**src/rtl/usb_aes_pkg.sv**
```systemverilog
// Shared types for the AES block packer: block geometry, FSM states, byte index.
// The PAD state only exists when PAD_PARTIAL_EN is defined.
package usb_aes_pkg;

  localparam int BLOCK_BYTES = 16;
  localparam int BLOCK_BITS  = BLOCK_BYTES * 8;

  // 0..16 inclusive, so one bit wider than a pure 0..15 index
  typedef logic [4:0] byte_idx_t;

  typedef enum logic [2:0] {
    ST_LOAD  = 3'd0,
`ifdef PAD_PARTIAL_EN
    ST_PAD   = 3'd1,
`endif
    ST_START = 3'd2,
    ST_WAIT  = 3'd3,
    ST_DRAIN = 3'd4
  } state_t;

  // Byte idx of a block, byte 0 being the most significant
  function automatic logic [7:0] block_byte(input logic [BLOCK_BITS-1:0] blk, input int idx);
    return blk[BLOCK_BITS-1-8*idx -: 8];
  endfunction

endpackage

```
**src/rtl/byte_serializer.sv**
```systemverilog
// Captures a 128-bit ciphertext block and emits it MSB byte first, one byte per
// cycle while the downstream FIFO has room.
module byte_serializer
  import usb_aes_pkg::*;
(
  input  logic                  clk,
  input  logic                  n_rst,
  input  logic                  load,
  input  logic [BLOCK_BITS-1:0] din,
  input  logic                  full,
  output logic                  wenable,
  output logic [7:0]            wdata,
  output logic                  last
);

  logic [BLOCK_BITS-1:0] shift_reg;
  byte_idx_t             remain_reg;

  assign wenable = (remain_reg != '0) && !full;
  assign wdata   = shift_reg[BLOCK_BITS-1 -: 8];
  assign last    = wenable && (remain_reg == byte_idx_t'(1));

  // Shifting zeros in leaves wdata at 0 once the block is fully sent
  always_ff @(posedge clk or negedge n_rst) begin
    if (!n_rst) begin
      shift_reg  <= '0;
      remain_reg <= '0;
    end else if (load) begin
      shift_reg  <= din;
      remain_reg <= byte_idx_t'(BLOCK_BYTES);
    end else if (wenable) begin
      shift_reg  <= {shift_reg[BLOCK_BITS-9:0], 8'h00};
      remain_reg <= remain_reg - byte_idx_t'(1);
    end
  end

endmodule

```
**src/rtl/aes_block_packer.sv**
```systemverilog
// Packs a byte stream into 16-byte AES blocks, runs the cipher handshake and
// drains the ciphertext. Define PAD_PARTIAL_EN to zero-pad flushed partial blocks.
module aes_block_packer
  import usb_aes_pkg::*;
(
  input  logic                  clk,
  input  logic                  n_rst,
  input  logic                  data_empty,
  input  logic [7:0]            data_rdata,
  output logic                  data_renable,
  input  logic                  flush,
  output logic                  aes_start,
  output logic [BLOCK_BITS-1:0] aes_pt,
  input  logic                  aes_done,
  input  logic [BLOCK_BITS-1:0] aes_ct,
  input  logic                  enc_full,
  output logic                  enc_wenable,
  output logic [7:0]            enc_wdata,
  output logic                  busy
);

  state_t                state_reg;
  byte_idx_t             count_reg;
  logic                  flush_pending_reg;
  logic                  aes_start_reg;
  logic [BLOCK_BITS-1:0] pt_reg;
  logic [BLOCK_BITS-1:0] pt_next;
  logic                  flush_act;
  logic                  pop;
  logic                  pad_now;
  logic                  capture;
  logic                  drain_last;

  // A pending flush on a partial block wins over further pops so packets never merge
  assign flush_act = (state_reg == ST_LOAD) && flush_pending_reg && (count_reg != '0);
  assign pop       = (state_reg == ST_LOAD) && !data_empty
                     && (count_reg < byte_idx_t'(BLOCK_BYTES)) && !flush_act;
  assign capture   = (state_reg == ST_WAIT) && aes_done;

`ifdef PAD_PARTIAL_EN
  assign pad_now = (state_reg == ST_PAD);
`else
  assign pad_now = 1'b0;
`endif

  genvar gi;
  generate
    for (gi = 0; gi < BLOCK_BYTES; gi++) begin : g_pt_byte
      assign pt_next[BLOCK_BITS-1-8*gi -: 8] =
        (pop && count_reg == byte_idx_t'(gi))     ? data_rdata :
        (pad_now && count_reg <= byte_idx_t'(gi)) ? 8'h00      :
                                                    block_byte(pt_reg, gi);
    end
  endgenerate

  assign data_renable = pop;
  assign aes_start    = aes_start_reg;
  assign aes_pt       = pt_reg;
  assign busy         = (state_reg != ST_LOAD);

  always_ff @(posedge clk or negedge n_rst) begin
    if (!n_rst) begin
      state_reg         <= ST_LOAD;
      count_reg         <= '0;
      flush_pending_reg <= 1'b0;
      aes_start_reg     <= 1'b0;
      pt_reg            <= '0;
    end else begin
      pt_reg <= pt_next;
      // Every LOAD cycle consumes the flag; a new flush always re-arms it
      flush_pending_reg <= flush || (flush_pending_reg && state_reg != ST_LOAD);
      case (state_reg)
        ST_LOAD: begin
          if (flush_act) begin
`ifdef PAD_PARTIAL_EN
            state_reg <= ST_PAD;
`else
            count_reg <= '0;
`endif
          end else if (pop) begin
            count_reg <= count_reg + byte_idx_t'(1);
            if (count_reg == byte_idx_t'(BLOCK_BYTES - 1)) begin
              state_reg     <= ST_START;
              aes_start_reg <= 1'b1;
            end
          end
        end
`ifdef PAD_PARTIAL_EN
        ST_PAD: begin
          count_reg     <= byte_idx_t'(BLOCK_BYTES);
          state_reg     <= ST_START;
          aes_start_reg <= 1'b1;
        end
`endif
        ST_START: begin
          aes_start_reg <= 1'b0;
          state_reg     <= ST_WAIT;
        end
        ST_WAIT: begin
          if (aes_done) state_reg <= ST_DRAIN;
        end
        ST_DRAIN: begin
          if (drain_last) begin
            state_reg <= ST_LOAD;
            count_reg <= '0;
          end
        end
        default: state_reg <= ST_LOAD;
      endcase
    end
  end

  byte_serializer u_serializer (
    .clk     (clk),
    .n_rst   (n_rst),
    .load    (capture),
    .din     (aes_ct),
    .full    (enc_full),
    .wenable (enc_wenable),
    .wdata   (enc_wdata),
    .last    (drain_last)
  );

endmodule

```
**config.mk**
```make
export PLATFORM = ihp-sg13g2
export DESIGN_NAME = aes_block_packer
export DESIGN_NICKNAME = d
export VERILOG_FILES = /design/src/rtl/usb_aes_pkg.sv /design/src/rtl/byte_serializer.sv /design/src/rtl/aes_block_packer.sv
export SDC_FILE = /design/constraint.sdc
export NUM_CORES = 1
export LEC_CHECK = 0
export BUFFER_PORTS_ARGS = -buffer_cell sg13g2_buf_1
export CAP_MARGIN = 25
export CORE_MARGIN = 22
export CORE_UTILIZATION = 55
export CTS_BUF_LIST = sg13g2_buf_4 sg13g2_buf_8 sg13g2_buf_16
export DETAILED_ROUTE_END_ITERATION = 6
export HOLD_SLACK_MARGIN = 0.06
export PLACE_DENSITY = 0.94
export SYNTH_ARGS = -nofsm -noshare
export SYNTH_HDL_FRONTEND = slang
export SYNTH_SLANG_ARGS = --single-unit
export TNS_END_PERCENT = 30
```
**constraint.sdc**
```tcl
create_clock -name clk -period 1.5 [get_ports clk]
set_input_delay 0.15 -clock clk [delete_from_list [all_inputs] [get_ports clk]]
set_output_delay 0.15 -clock clk [all_outputs]
set_load 0.1 [all_outputs]
```
== Word-level counts from Yosys, hierarchy flattened ==
Cells that the tools add are included.
Operators by class
  $add $sub $neg: 2
  $lt $le $gt $ge: 1
  equal/unequal tests: 25
  muxes and demuxes: 34
  reduce and logical (&&, ||, !) cells: 40
Operators by type and width (number)
  two-way mux 128 bit: 2
  two-way mux 8 bit: 16
  equality test 5 x 4 -> 1 bit (second input constant): 8
  logical AND 1 bit: 25
  two-way mux 5 bit: 5
  equality test 5 x 3 -> 1 bit (second input constant): 4
  two-way mux 3 bit: 5
  case mux 3 bit (4 select lines): 1
  equality test 5 x 1 -> 1 bit (second input constant): 2
  equality test 5 x 2 -> 1 bit (second input constant): 2
  case mux 5 bit (2 select lines): 1
  nonzero test 5 bit: 2
  inequality test 2 bit (second input constant): 4
  equality test 3 x 2 -> 1 bit (second input constant): 2
  nonzero test 2 bit: 3
  adder 5 x 1 -> 5 bit (second input constant): 1
  logical NOT 5 bit: 1
  less-than comparator 5 bit (second input constant): 1
  AND reduction 5 bit: 1
  subtractor 5 x 1 -> 5 bit (second input constant): 1
  AND reduction 4 bit: 1
  equality test 3 bit (second input constant): 1
  logical NOT 1 bit: 3
  logical NOT 3 bit: 1
  other kinds (7): 9
Storage, ports and cells
  register bits: 271
  input port bits: 142
  output and inout bits: 140
  word-level logic and storage cells: 124

== Logic depth before layout (Yosys ltp) ==
Gate-level depths: netlist of the first run.
  depth in word-level cells: 8
  mapped depth: 7
  gate-level depth less buffers: 4

== Hierarchy ==
From an unflattened synthesis of the first run, not the netlist that was laid out.
Second synthesis, totals
  cell total of the unflattened synthesis: 1090
  area, all modules: 22279.8 um^2
Modules (own cells, without submodules)
  byte_serializer: times used 1, cells each 726, area an instance 12220.9 um^2, seq. area each 6515.5 um^2
  aes_block_packer: times used 1, cells each 364, area an instance 10059.0 um^2, seq. area each 6760.5 um^2

== Worst setup path after synthesis of the first run ==
OpenSTA, ideal clock, no wires.
  path kind: reg-to-reg
  from: register state_reg[0]
  to: register pt_reg[24] (netlist: aes_pt[24])
  setup time: 0.124 ns
  data arrival time: 1.042 ns
  data required time: 1.376 ns
  setup slack: 0.334 ns
  stages on the path, launching flop included: 7
  path buffers: 2
  period minus slack after synthesis: 1.166 ns
  cells stage by stage: dfrbpq_1 > or3_1 > buf_4 > nor4_2 > nand2_1 > buf_2 > mux2_1
Between the ends
  longest elaborated chain between the ends: 6
  elaborated cells between the ends (all ways): 8
  those cells by class: 8 x reduce/logical
RTL lines
  start, declared: RTL line aes_block_packer.sv:22  | state_t state_reg;
  start signal, assigned: RTL line aes_block_packer.sv:63  | state_reg <= ST_LOAD;
  start signal, assigned: RTL line aes_block_packer.sv:83  | state_reg <= ST_START;
  start signal, assigned: RTL line aes_block_packer.sv:97  | state_reg <= ST_WAIT;
  logical NOT 3 bit (*): RTL line aes_block_packer.sv:35, aes_block_packer.sv:36
  logical AND 1 bit (2 in series): RTL line aes_block_packer.sv:35  | assign flush_act = (state_reg == ST_LOAD) && flush_pending_reg && (count_reg != '0);
  logical NOT 1 bit: RTL line aes_block_packer.sv:37  | && (count_reg < byte_idx_t'(BLOCK_BYTES)) && !flush_act;
  logical AND 1 bit (*): RTL line aes_block_packer.sv:37
  logical AND 1 bit (*): RTL line aes_block_packer.sv:50  | (pop && count_reg == byte_idx_t'(gi)) ? data_rdata :
  end signal, assigned: RTL line aes_block_packer.sv:69  | pt_reg <= pt_next;
  end, declared: RTL line aes_block_packer.sv:26  | logic [BLOCK_BITS-1:0] pt_reg;
Every way passes the cells marked *; elsewhere a longest branch is shown, timed or not.
A chain may end at the register's enable or synchronous reset.

== Final worst setup path of the first run ==
  from: register state_reg[2]
  to: register pt_reg[13] (netlist: aes_pt[13])
Same word-level chain as after synthesis.

==> results of run 1 <==
cell usage after synthesis, types with 2 or more instances:
library cell / count
a21o_1: 4
a21oi_1: 5
a22oi_1: 3
and2_1: 3
buf_1: 30
buf_16: 11
buf_2: 32
buf_4: 3
buf_8: 2
dfrbpq_1: 271
inv_1: 5
mux2_1: 369
nand2_1: 30
nand2b_1: 5
nand3_1: 5
nand3b_1: 3
nand4_1: 2
nor2_1: 14
nor2b_1: 2
nor3_1: 3
nor4_2: 4
o21ai_1: 12
or2_1: 7
or3_1: 2
stage by stage:
stage / setup TNS [ps] / util [%]
4_1_cts: 0 / 72.5
3_5_place_dp: 0 / 62.1
6_report: 0 / 72.8
5_1_grt: -29.2 / 72.8
2_1_floorplan: 0 / -
3_3_place_gp: 0 / 62.1
layout make-up:
type,instances,area share (%)
flip-flops and latches,271,46.3
multi-input cells,479,27.0
repair buffers,557,19.5
clock buffers,49,7.07
inverters,5,0.0950
clock inverters,1,0.0190
repair_timing:
| action | 4_1_cts | 5_1_grt |
|---|---|---|
| pin swaps | 2 | 4 |
| cloned | 0 | 0 |
| setup endpoints to repair | 2 | 46 |
| gates resized for setup | 4 | 14 |
| hold buffers | 126 | 3 |
| setup buffers | 1 | 3 |
| endpoints found under the hold margin | 126 | 3 |
layer usage:
metal   wire (um)  track usage [%]  vias to the layer above
Metal1          -                -                     4215
Metal2      29700             31.5                     4151
Metal3      19800             15.1                      316
Metal4       2850            0.827                        3
Metal5         10                0                        -
critical path: cells and delay by family, from the launching register on:
kind | cells | cell delay [ps]
mux | 1 | 190
flops | 1 | 190
simple gates | 3 | 540
buf+inv | 3 | 410
final timing paths:
check | from | end | cells after the start
max | state_reg[2] | aes_pt[13] | 7
min | enc_full | u_serializer.remain_reg[0] | 3
max reg2reg | state_reg[2] | aes_pt[13] | 7
min reg2reg | u_serializer.shift_reg[6] | u_serializer.shift_reg[6] | 2
max in group asynchronous | n_rst | u_serializer.shift_reg[25] | 4
min in group asynchronous | n_rst | aes_pt[58] | 1
where the power goes:
group          internal, W  total, W  switching, W
logic              0.00227   0.00676       0.00449
registers           0.0118    0.0124      0.000626
clock network      0.00430   0.00644       0.00214
total               0.0184    0.0257       0.00727
logic make-up (layout without fill, tap and decap cells):
family,Yosys count,count (layout),synth area share [%]
mux,369,369,30.2
flops,271,271,60.0
buf+inv,83,612,5.08
simple gates,83,83,3.43
xor+xnor,1,1,0.0656
compound gates,26,26,1.20
==> results by group, run 1 <==
Run status
  • Status: finished clean

Timing
  • Pins over their fanout limit: 0
  • Worst slew pin tran: slightly below 500 ps
  • Final worst path period need: ~1500 ps
  • Clock skew: around 9.4 ps
  • Hold violation total from the final report: 0
  • Worst hold slack: between 100 and 150 ps
  • Peak Freq: 0.689 GHz
  • Final period util: 96.8%
  • Final setup vio count: 0
  • Relative slew slack: 80.3%
  • Final Max Slew Viols: 0
  • Unrepaired setup endpoints after global routing: true
  • Final WS setup: between 40 and 50 ps

Synthesis
  • Synth Flop Type: dfrbpq_1
  • FF+latch count, synth: between 200 and 300
  • Yosys warning total: 1
  • Sequential share of the synthesized area: about three fifths
  • Synth area leader: dfrbpq_1
  • Synthesized area: about 22000 um2
  • Syn_nets: about 980
  • Cells after Synth: 833
  • Top cells by area, synth: dfrbpq_1 (60%), mux2_1 (30%), buf_16 (2.3%)
  • Distinct cells, synth: 30
  • Top-area cell type share of the netlist area: approximately 60%
  • Syn Area/Cell: roughly 27 um2

Cells and area
  • Most frequent cells in the layout: buf_1 (370), mux2_1 (369), dfrbpq_1 (270), dlygate4sd3_1 (129), buf_16 (40)
  • Area occupied by multi-input gates: slightly below 8000 um2
  • # diodes: 0
  • Commonest non-fill, non-tap cell in the layout: buf_1
  • FILL cells: around 1400
  • Final net count: 1499
  • Reg area: about 13000 um2
  • Final Cell Area: between 20000 and 30000 um2
  • Area grow syn2layout: 29.4%
  • Fraction of layout cells with a size suffix above 1: 8.52%
  • Non-Filler Instances: 1362

Clock network
  • H-Tree Depth: 3
  • CTS tree: built
  • Cts bufs inserted: 43
  • CTS Buffer Depth: 3
  • Worst skew pair latency: 310 ps
  • Clock sink count: 271
  • Clock Tree Root: buf_8
  • Clk slew on worst S/H paths: about 30 ps

Detailed routing
  • Via count: 8685
  • Antenna viol nets, final: 0
  • Routed wire length: 52300 um
  • DRC Markers: 0
  • Drt first pass iters: 5
  • DRT iter0 DRCs: ~690
  • Via density: roughly 6.4
  • WL/cell: 38.4 um

Place
  • HPWL Detailed: ~35000 um
  • GP Congestion: 0.542
  • Port bufs: ~280
  • Placed Cells: between 1000 and 1500
  • Dpl cell area: between 20000 and 25000 um2
  • Dpl ws: 90.4 ps

Floorplanning
  • Tap Count: 0
  • Row cnt: 52
  • Core ar.: 39300 um2
  • Die width: 245 um
  • Initial core utilization: 56.3%
  • Die ar.: between 50000 and 60000 um2
  • Die H: roughly 240 um
  • Boundary Pins: 282

Critical path
  • Crit path DAT: between 1500 and 2000 ps
  • R2R Setup Slk: just under 50 ps
  • CP max-delay cell: or3_2
  • Crit path launch type: flop
  • Most common cell on crit path: buf_1
  • Worst setup EP type: flop
  • Highest cell delay on the worst timing path: around 210 ps
  • Worst Path Max Fanout: 8
  • Required time worst endpoint: about 1700 ps
  • CP Cell Sequence: buf_2 -> or3_2 -> buf_1 -> nor4_2 -> nand2_1 -> buf_1 -> mux2_1
  • Worst Setup Path Type: flop to flop

Global routing
  • Vias in the first global route: approximately 9000
  • All-layer global routing usage: a little under an eighth
  • GR Overflow Total: 0
  • Initial antenna violation count: 0
  • Largest net degree at the start of global routing: 9
  • First-pass GRT wire length: about 75000 um

Pwr
  • Leak pwr: roughly 950 nW
  • VDD IR max: approximately 24 mV
  • Pwr Total: around 0.026 W
  • Pwr Density: between 800 and 900 nW/um2

Hold path
  • HP Class: input port to flop

Run
  • Max-cap violations: 0
Power figures use the tool's default switching activity.
==> run 2, diff against run 1 <==
--- a/config.mk
+++ b/config.mk
@@ -6,13 +6,12 @@
 export NUM_CORES = 1
 export LEC_CHECK = 0
 export BUFFER_PORTS_ARGS = -buffer_cell sg13g2_buf_1
-export CAP_MARGIN = 25
 export CORE_MARGIN = 22
-export CORE_UTILIZATION = 55
+export CORE_UTILIZATION = 44
 export CTS_BUF_LIST = sg13g2_buf_4 sg13g2_buf_8 sg13g2_buf_16
 export DETAILED_ROUTE_END_ITERATION = 6
 export HOLD_SLACK_MARGIN = 0.06
-export PLACE_DENSITY = 0.94
+export PLACE_DENSITY = 0.83
 export SYNTH_ARGS = -nofsm -noshare
 export SYNTH_HDL_FRONTEND = slang
 export SYNTH_SLANG_ARGS = --single-unit
==> constraint.sdc (replaced) <==
create_clock -name clk -period 1.25 [get_ports clk]
set_input_delay 0.125 -clock clk [delete_from_list [all_inputs] [get_ports clk]]
set_output_delay 0.125 -clock clk [all_outputs]
set_load 0.1 [all_outputs]
==> results by group, run 2 (synthesis results as in run 1) <==
Clock network
  • Worst skew pair latency: between 300 and 400 ps
  • Clock sink count: approximately 270
  • Cts bufs inserted: 43
  • Clock Tree Root: buf_8
  • H-Tree Depth: 3
  • CTS Buffer Depth: 3
  • Clk slew on worst S/H paths: ~30 ps
  • CTS tree: built

Critical path
  • Reg2reg path depth: 7
  • Crit path launch type: flop
  • Buf/Inv on CP: 3
  • CP Cell Sequence: buf_8 -> or3_1 -> buf_2 -> nor4_2 -> nand3_1 -> buf_8 -> mux2_1
  • Worst Setup Path Type: flop to flop
  • Levels on crit path: 7
  • Required time worst endpoint: about 1400 ps
  • CP delay by family, top: simple AND/OR/NAND/NOR gates
  • Highest cell delay on the worst timing path: ~190 ps
  • Crit path DAT: 1480 ps
  • Most common cell on crit path: buf_8
  • Worst setup EP type: flop
  • Worst Path Max Fanout: 8
  • CP max-delay cell: dfrbpq_2

Timing
  • Fin Setup TNS: -287 ps
  • Peak Freq: between 0.7 and 0.8 GHz
  • Pins over their fanout limit: 0
  • Final worst path period need: around 1300 ps
  • Final setup vio count: 11
  • Relative slew slack: approximately four fifths
  • Unrepaired setup endpoints after global routing: true
  • Worst hold slack: approximately 84 ps
  • Final Max Slew Viols: 0
  • Final period util: 103%
  • Final WS setup: -38.0 ps
  • Clock skew: around 8 ps
  • Worst slew pin tran: roughly 460 ps
  • Hold violation total from the final report: 0

Floorplanning
  • Initial core utilization: 44.3%
  • Tap Count: 0
  • Row cnt: between 50 and 60
  • Die H: between 200 and 300 um
  • Boundary Pins: around 280
  • Core ar.: 50000 um2
  • Die width: roughly 270 um
  • Die ar.: 72000 um2

Pwr
  • Pwr Density: 1070 nW/um2
  • Leak pwr: 1580 nW
  • VDD IR max: 30.5 mV

Detailed routing
  • Routed wire length: 52600 um
  • Via density: ~6.3
  • Antenna viol nets, final: 0
  • Drt first pass iters: 4
  • DRT iter0 DRCs: just under 500
  • WL/cell: about 38 um
  • Via count: roughly 8800
  • DRC Markers: 0

Cells and area
  • Final net count: between 1500 and 2000
  • Most frequent cells in the layout: mux2_1 (369), buf_1 (367), dfrbpq_1 (263), dlygate4sd3_1 (131), buf_16 (50)
  • Commonest non-fill, non-tap cell in the layout: mux2_1
  • # diodes: 0
  • Final Cell Area: a little under 30000 um2
  • Non-Filler Instances: ~1400
  • Fraction of layout cells with a size suffix above 1: between 10% and 20%
  • Area grow syn2layout: 34.1%

Run
  • Max-cap violations: 0

Place
  • Dpl ws: -132 ps
  • Placed Cells: between 1000 and 1500
  • Port bufs: 281
  • GP Congestion: around 0.57
  • HPWL Detailed: ~36000 um
  • Dpl cell area: roughly 25000 um2

Global routing
  • Initial antenna violation count: 0
  • GR Overflow Total: 0
  • Vias in the first global route: 9201
  • First-pass GRT wire length: approximately 76000 um
  • All-layer global routing usage: approximately a tenth
  • Largest net degree at the start of global routing: 9

Run status
  • Status: finished, violations left
  • Failing checks: setup timing

Hold path
  • HP Class: input port to flop
  • WHS Path Cells: 2
## run 2: changes by cell type in the layout (fill, tap and decap cells not counted), moves of 7 or more
cell,previous run,this run
buf_8,24,41
buf_4,7,20
buf_16,40,50
dfrbpq_1,270,263
buf_2,36,29
dfrbpq_2,1,8
## run 2: per-layer routing
layer	vias to the layer above	track usage, %	wire (um)
Metal4	0	0.817	2120
Metal3	244	12.9	20400
Metal1	4285	-	-
Metal2	4225	24.9	30100
Metal5	-	0	0
## run 2: power breakdown
| part | total (W) | switching [W] | internal, W |
|---|---|---|---|
| combinational | 0.00890 | 0.00552 | 0.00339 |
| sequential | 0.0149 | 0.000745 | 0.0142 |
| clock | 0.00778 | 0.00262 | 0.00516 |
## run 2: layout make-up
class | instances | area, um2
sequential | 271 | 13300
clock buffer | 49 | 2030
timing repair buffer | 589 | 6560
fill | 2211 | 20300
multi-input combinational | 479 | 7770
inverter | 5 | 27.2
clock inverter | 1 | 5.44
## run 2: timing repair
action,in CTS,in global routing
gates resized for setup,49,38
hold endpoints to repair,131,1
hold buffers,130,1
pin swaps,4,13
setup buffers,11,13
setup endpoints to repair,41,212
## run 2: final timing paths
path,start,to,slack [ps]
worst max-delay path,state_reg[0],aes_pt[105],-40
worst max register to register,state_reg[0],aes_pt[105],-40
min in group asynchronous,n_rst,u_serializer.shift_reg[100],130
worst min-delay path,data_rdata[4],aes_pt[4],80
max in group asynchronous,n_rst,aes_pt[58],610
worst min register to register,u_serializer.shift_reg[2],u_serializer.shift_reg[2],300
## run 2: per-stage QoR
stage	power, W	utilization (%)
global route	0.0324	59.4
detailed placement	0.0228	49.5
CTS	0.0314	58.7
floorplan	0.0216	-
global placement	0.0227	49.4
finish	0.0316	59.4
==> run 3, diff against run 2 <==
--- a/config.mk
+++ b/config.mk
@@ -5,13 +5,14 @@
 export SDC_FILE = /design/constraint.sdc
 export NUM_CORES = 1
 export LEC_CHECK = 0
+export ABC_AREA = 1
 export BUFFER_PORTS_ARGS = -buffer_cell sg13g2_buf_1
 export CORE_MARGIN = 22
 export CORE_UTILIZATION = 44
 export CTS_BUF_LIST = sg13g2_buf_4 sg13g2_buf_8 sg13g2_buf_16
 export DETAILED_ROUTE_END_ITERATION = 6
 export HOLD_SLACK_MARGIN = 0.06
-export PLACE_DENSITY = 0.83
+export PLACE_DENSITY = 0.82
 export SYNTH_ARGS = -nofsm -noshare
 export SYNTH_HDL_FRONTEND = slang
 export SYNTH_SLANG_ARGS = --single-unit
==> results by group, run 3 <==
Run status
  • Status: finished, violations left
  • Failing checks: setup timing

Floorplanning
  • Die width: 274 um
  • Row cnt: 60
  • Die H: ~270 um
  • Core ar.: ~52000 um2
  • Tap Count: 0
  • Boundary Pins: approximately 280
  • Initial core utilization: between 40% and 50%
  • Die ar.: 75100 um2

Global routing
  • GRT Metal4 Usage: 1.37%
  • Grt Metal3 use: ~17%
  • GR Layer Usage Metal2: a little over a quarter
  • GR Overflow Total: 0
  • First-pass GRT wire length: 96900 um
  • Vias in the first global route: between 10000 and 15000
  • Initial antenna violation count: 0
  • Gr busiest metal: Metal2
  • Largest net degree at the start of global routing: 9
  • All-layer global routing usage: around 11%

Place
  • Placed Cells: around 1800
  • Port bufs: between 200 and 300
  • HPWL Detailed: ~45000 um
  • Dpl ws: -45.5 ps
  • GP Congestion: 0.606

Detailed routing
  • DRT iter0 DRCs: roughly 1100
  • Via density: roughly 6.5
  • Via count: between 10000 and 15000
  • DRC Markers: 0
  • Drt first pass iters: 5
  • WL/cell: ~32 um
  • Routed wire length: ~66000 um
  • Antenna viol nets, final: 0

Timing
  • Final period util: 104%
  • Relative slew slack: about four fifths
  • Worst hold slack: between 70 and 80 ps
  • Clock skew: ~12 ps
  • Pins over their fanout limit: 0
  • Final worst path period need: roughly 1300 ps
  • Hold violation total from the final report: 0
  • Peak Freq: 0.768 GHz
  • Final Max Slew Viols: 0
  • Final setup vio count: 66
  • Final WS setup: -52.9 ps
  • Unrepaired setup endpoints after global routing: true
  • Worst slew pin tran: ~450 ps

Critical path
  • Crit path launch type: flop
  • Most common cell on crit path: buf_16
  • Required time worst endpoint: ~1100 ps
  • Worst setup EP type: output pin
  • Buf/Inv on CP: 5
  • Highest cell delay on the worst timing path: approximately 190 ps
  • CP max-delay cell: dfrbpq_2
  • Worst Path Max Fanout: 5
  • Crit path DAT: 1180 ps
  • Worst Setup Path Type: flop to output pin
  • CP Cell Sequence: nor2_2 -> nand2_2 -> inv_2 -> nand2_2 -> nor2_2 -> buf_8 -> buf_16 -> buf_16 -> buf_16
  • CP delay by family, top: buffers and inverters

Synthesis
  • Syn_nets: 1556
  • Synthesized area: 23300 um2
  • Cells after Synth: roughly 1400
  • Post-synth top cells: nand2_1 (517), dfrbpq_1 (271), a22oi_1 (112), nand4_1 (112), nor2b_1 (111)
  • Top-area cell type share of the netlist area: ~57%
  • Distinct cells, synth: 23
  • Synth Flop Type: dfrbpq_1
  • Sequential share of the synthesized area: 57.1%
  • Synth area leader: dfrbpq_1
  • FF+latch count, synth: roughly 270
  • Syn Area/Cell: 16.5 um2
  • Top cells by area, synth: dfrbpq_1 (57%), nand2_1 (16%), nand4_1 (5.2%)
  • Yosys warning total: 1
  • Most common cell in the synthesized netlist: nand2_1

Cells and area
  • Area grow syn2layout: 36.3%
  • # diodes: 0
  • Most frequent cells in the layout: nand2_1 (504), buf_1 (441), dfrbpq_1 (266), dlygate4sd3_1 (119)
  • Non-Filler Instances: a little over 2000
  • Commonest non-fill, non-tap cell in the layout: nand2_1
  • Fraction of layout cells with a size suffix above 1: roughly 13%
  • Final net count: ~2200
  • FILL cells: roughly 2400

Pwr
  • Pwr Total: 0.0326 W
  • Clock power share: 24.0%
  • VDD IR max: approximately 15 mV
  • Net Sw Frac: approximately 34%
  • Gate power share: between 30% and 40%
  • Internal power: ~0.022 W
  • Pwr Density: slightly above 1000 nW/um2
  • Leak pwr: about 1600 nW
  • Net Sw Power: ~0.011 W
  • Flop pwr share: between 40% and 50%

Clock network
  • Cts bufs inserted: 43
  • H-Tree Depth: 3
  • Worst skew pair latency: just over 300 ps
  • Clock sink count: around 270
  • Clk slew on worst S/H paths: approximately 30 ps
  • Clock Tree Root: buf_8
  • CTS tree: built
  • CTS Buffer Depth: 3

Run
  • Max-cap violations: 0

Hold path
  • HP Class: input port to flop
run 3: logic make-up (layout without fill, tap and decap cells):
| group | after synthesis | in the layout | share of synthesized area [%] |
|---|---|---|---|
| and+or+nand+nor | 818 | 818 | 28.7 |
| DFF | 271 | 271 | 57.1 |
| buffers and inverters | 172 | 810 | 7.31 |
| AOI/OAI and AO/OA | 149 | 149 | 6.68 |
| xor gates and xnor gates | 4 | 4 | 0.250 |
run 3: metrics by stage:
step	util (%)	TNS [ps]	instance area (um2)
floorplan	-	-5080	23300
global placement	50.8	0	26500
detailed placement	50.9	-559	26500
CTS	59.4	-83.8	30900
global route	61.0	-8530	31700
finish	61.0	-1120	31700
run 3: final cells by class:
| class | instances | area, um2 | area share [%] |
|---|---|---|---|
| clock buffer | 49 | 2030 | 6.39 |
| clock inverter | 1 | 5.44 | 0.0172 |
| inverter | 33 | 203 | 0.640 |
| multi-input combinational | 971 | 8380 | 26.4 |
| sequential | 271 | 13300 | 41.9 |
| timing repair buffer | 727 | 7830 | 24.7 |
run 3: final timing paths:
check,start,endpoint,slack [ps],depth (start not counted)
max,state_reg[0],data_renable,-50,9
min,aes_ct[123],u_serializer.shift_reg[123],80,3
max reg2reg,state_reg[0],aes_pt[28],-50,12
min reg2reg,aes_pt[59],aes_pt[59],280,2
max in group asynchronous,n_rst,u_serializer.shift_reg[90],590,4
min in group asynchronous,n_rst,aes_pt[15],220,3
run 3: power groups by stage:
| stage | logic, W | clock network (W) | registers, W |
|---|---|---|---|
| finish | 0.0103 | 0.00783 | 0.0145 |
| global route | 0.0107 | 0.00811 | 0.0146 |
| CTS | 0.00960 | 0.00781 | 0.0145 |
| detailed placement | 0.00910 | 0 | 0.0146 |
| global placement | 0.00895 | 0 | 0.0146 |
| floorplan | 0.00269 | 0 | 0.0188 |
run 3: timing repair:
action,in CTS,in global routing
setup buffers,26,18
pin swaps,7,31
hold buffers,119,0
resized for setup,40,142
endpoints found under the setup margin,82,259
endpoints found under the hold margin,120,0
run 3: worst reg2reg max path, stage delays in order, from the launching register on:
cell and delay [ps]:
dfrbpq_2 190, nor2_2 90, nand2_2 90, inv_2 50, nand2_2 60, nor2_2 80, buf_8 90, buf_1 90
buf_2 90, nand3_1 100, buf_2 130, nand2_1 60, nand2_2 60
run 3: per-layer routing:
| metal | up-vias | routed length, um |
|---|---|---|
| Metal1 | 6188 | - |
| Metal2 | 6238 | 31300 |
| Metal3 | 810 | 29100 |
| Metal4 | 21 | 5990 |
| Metal5 | - | 120 |
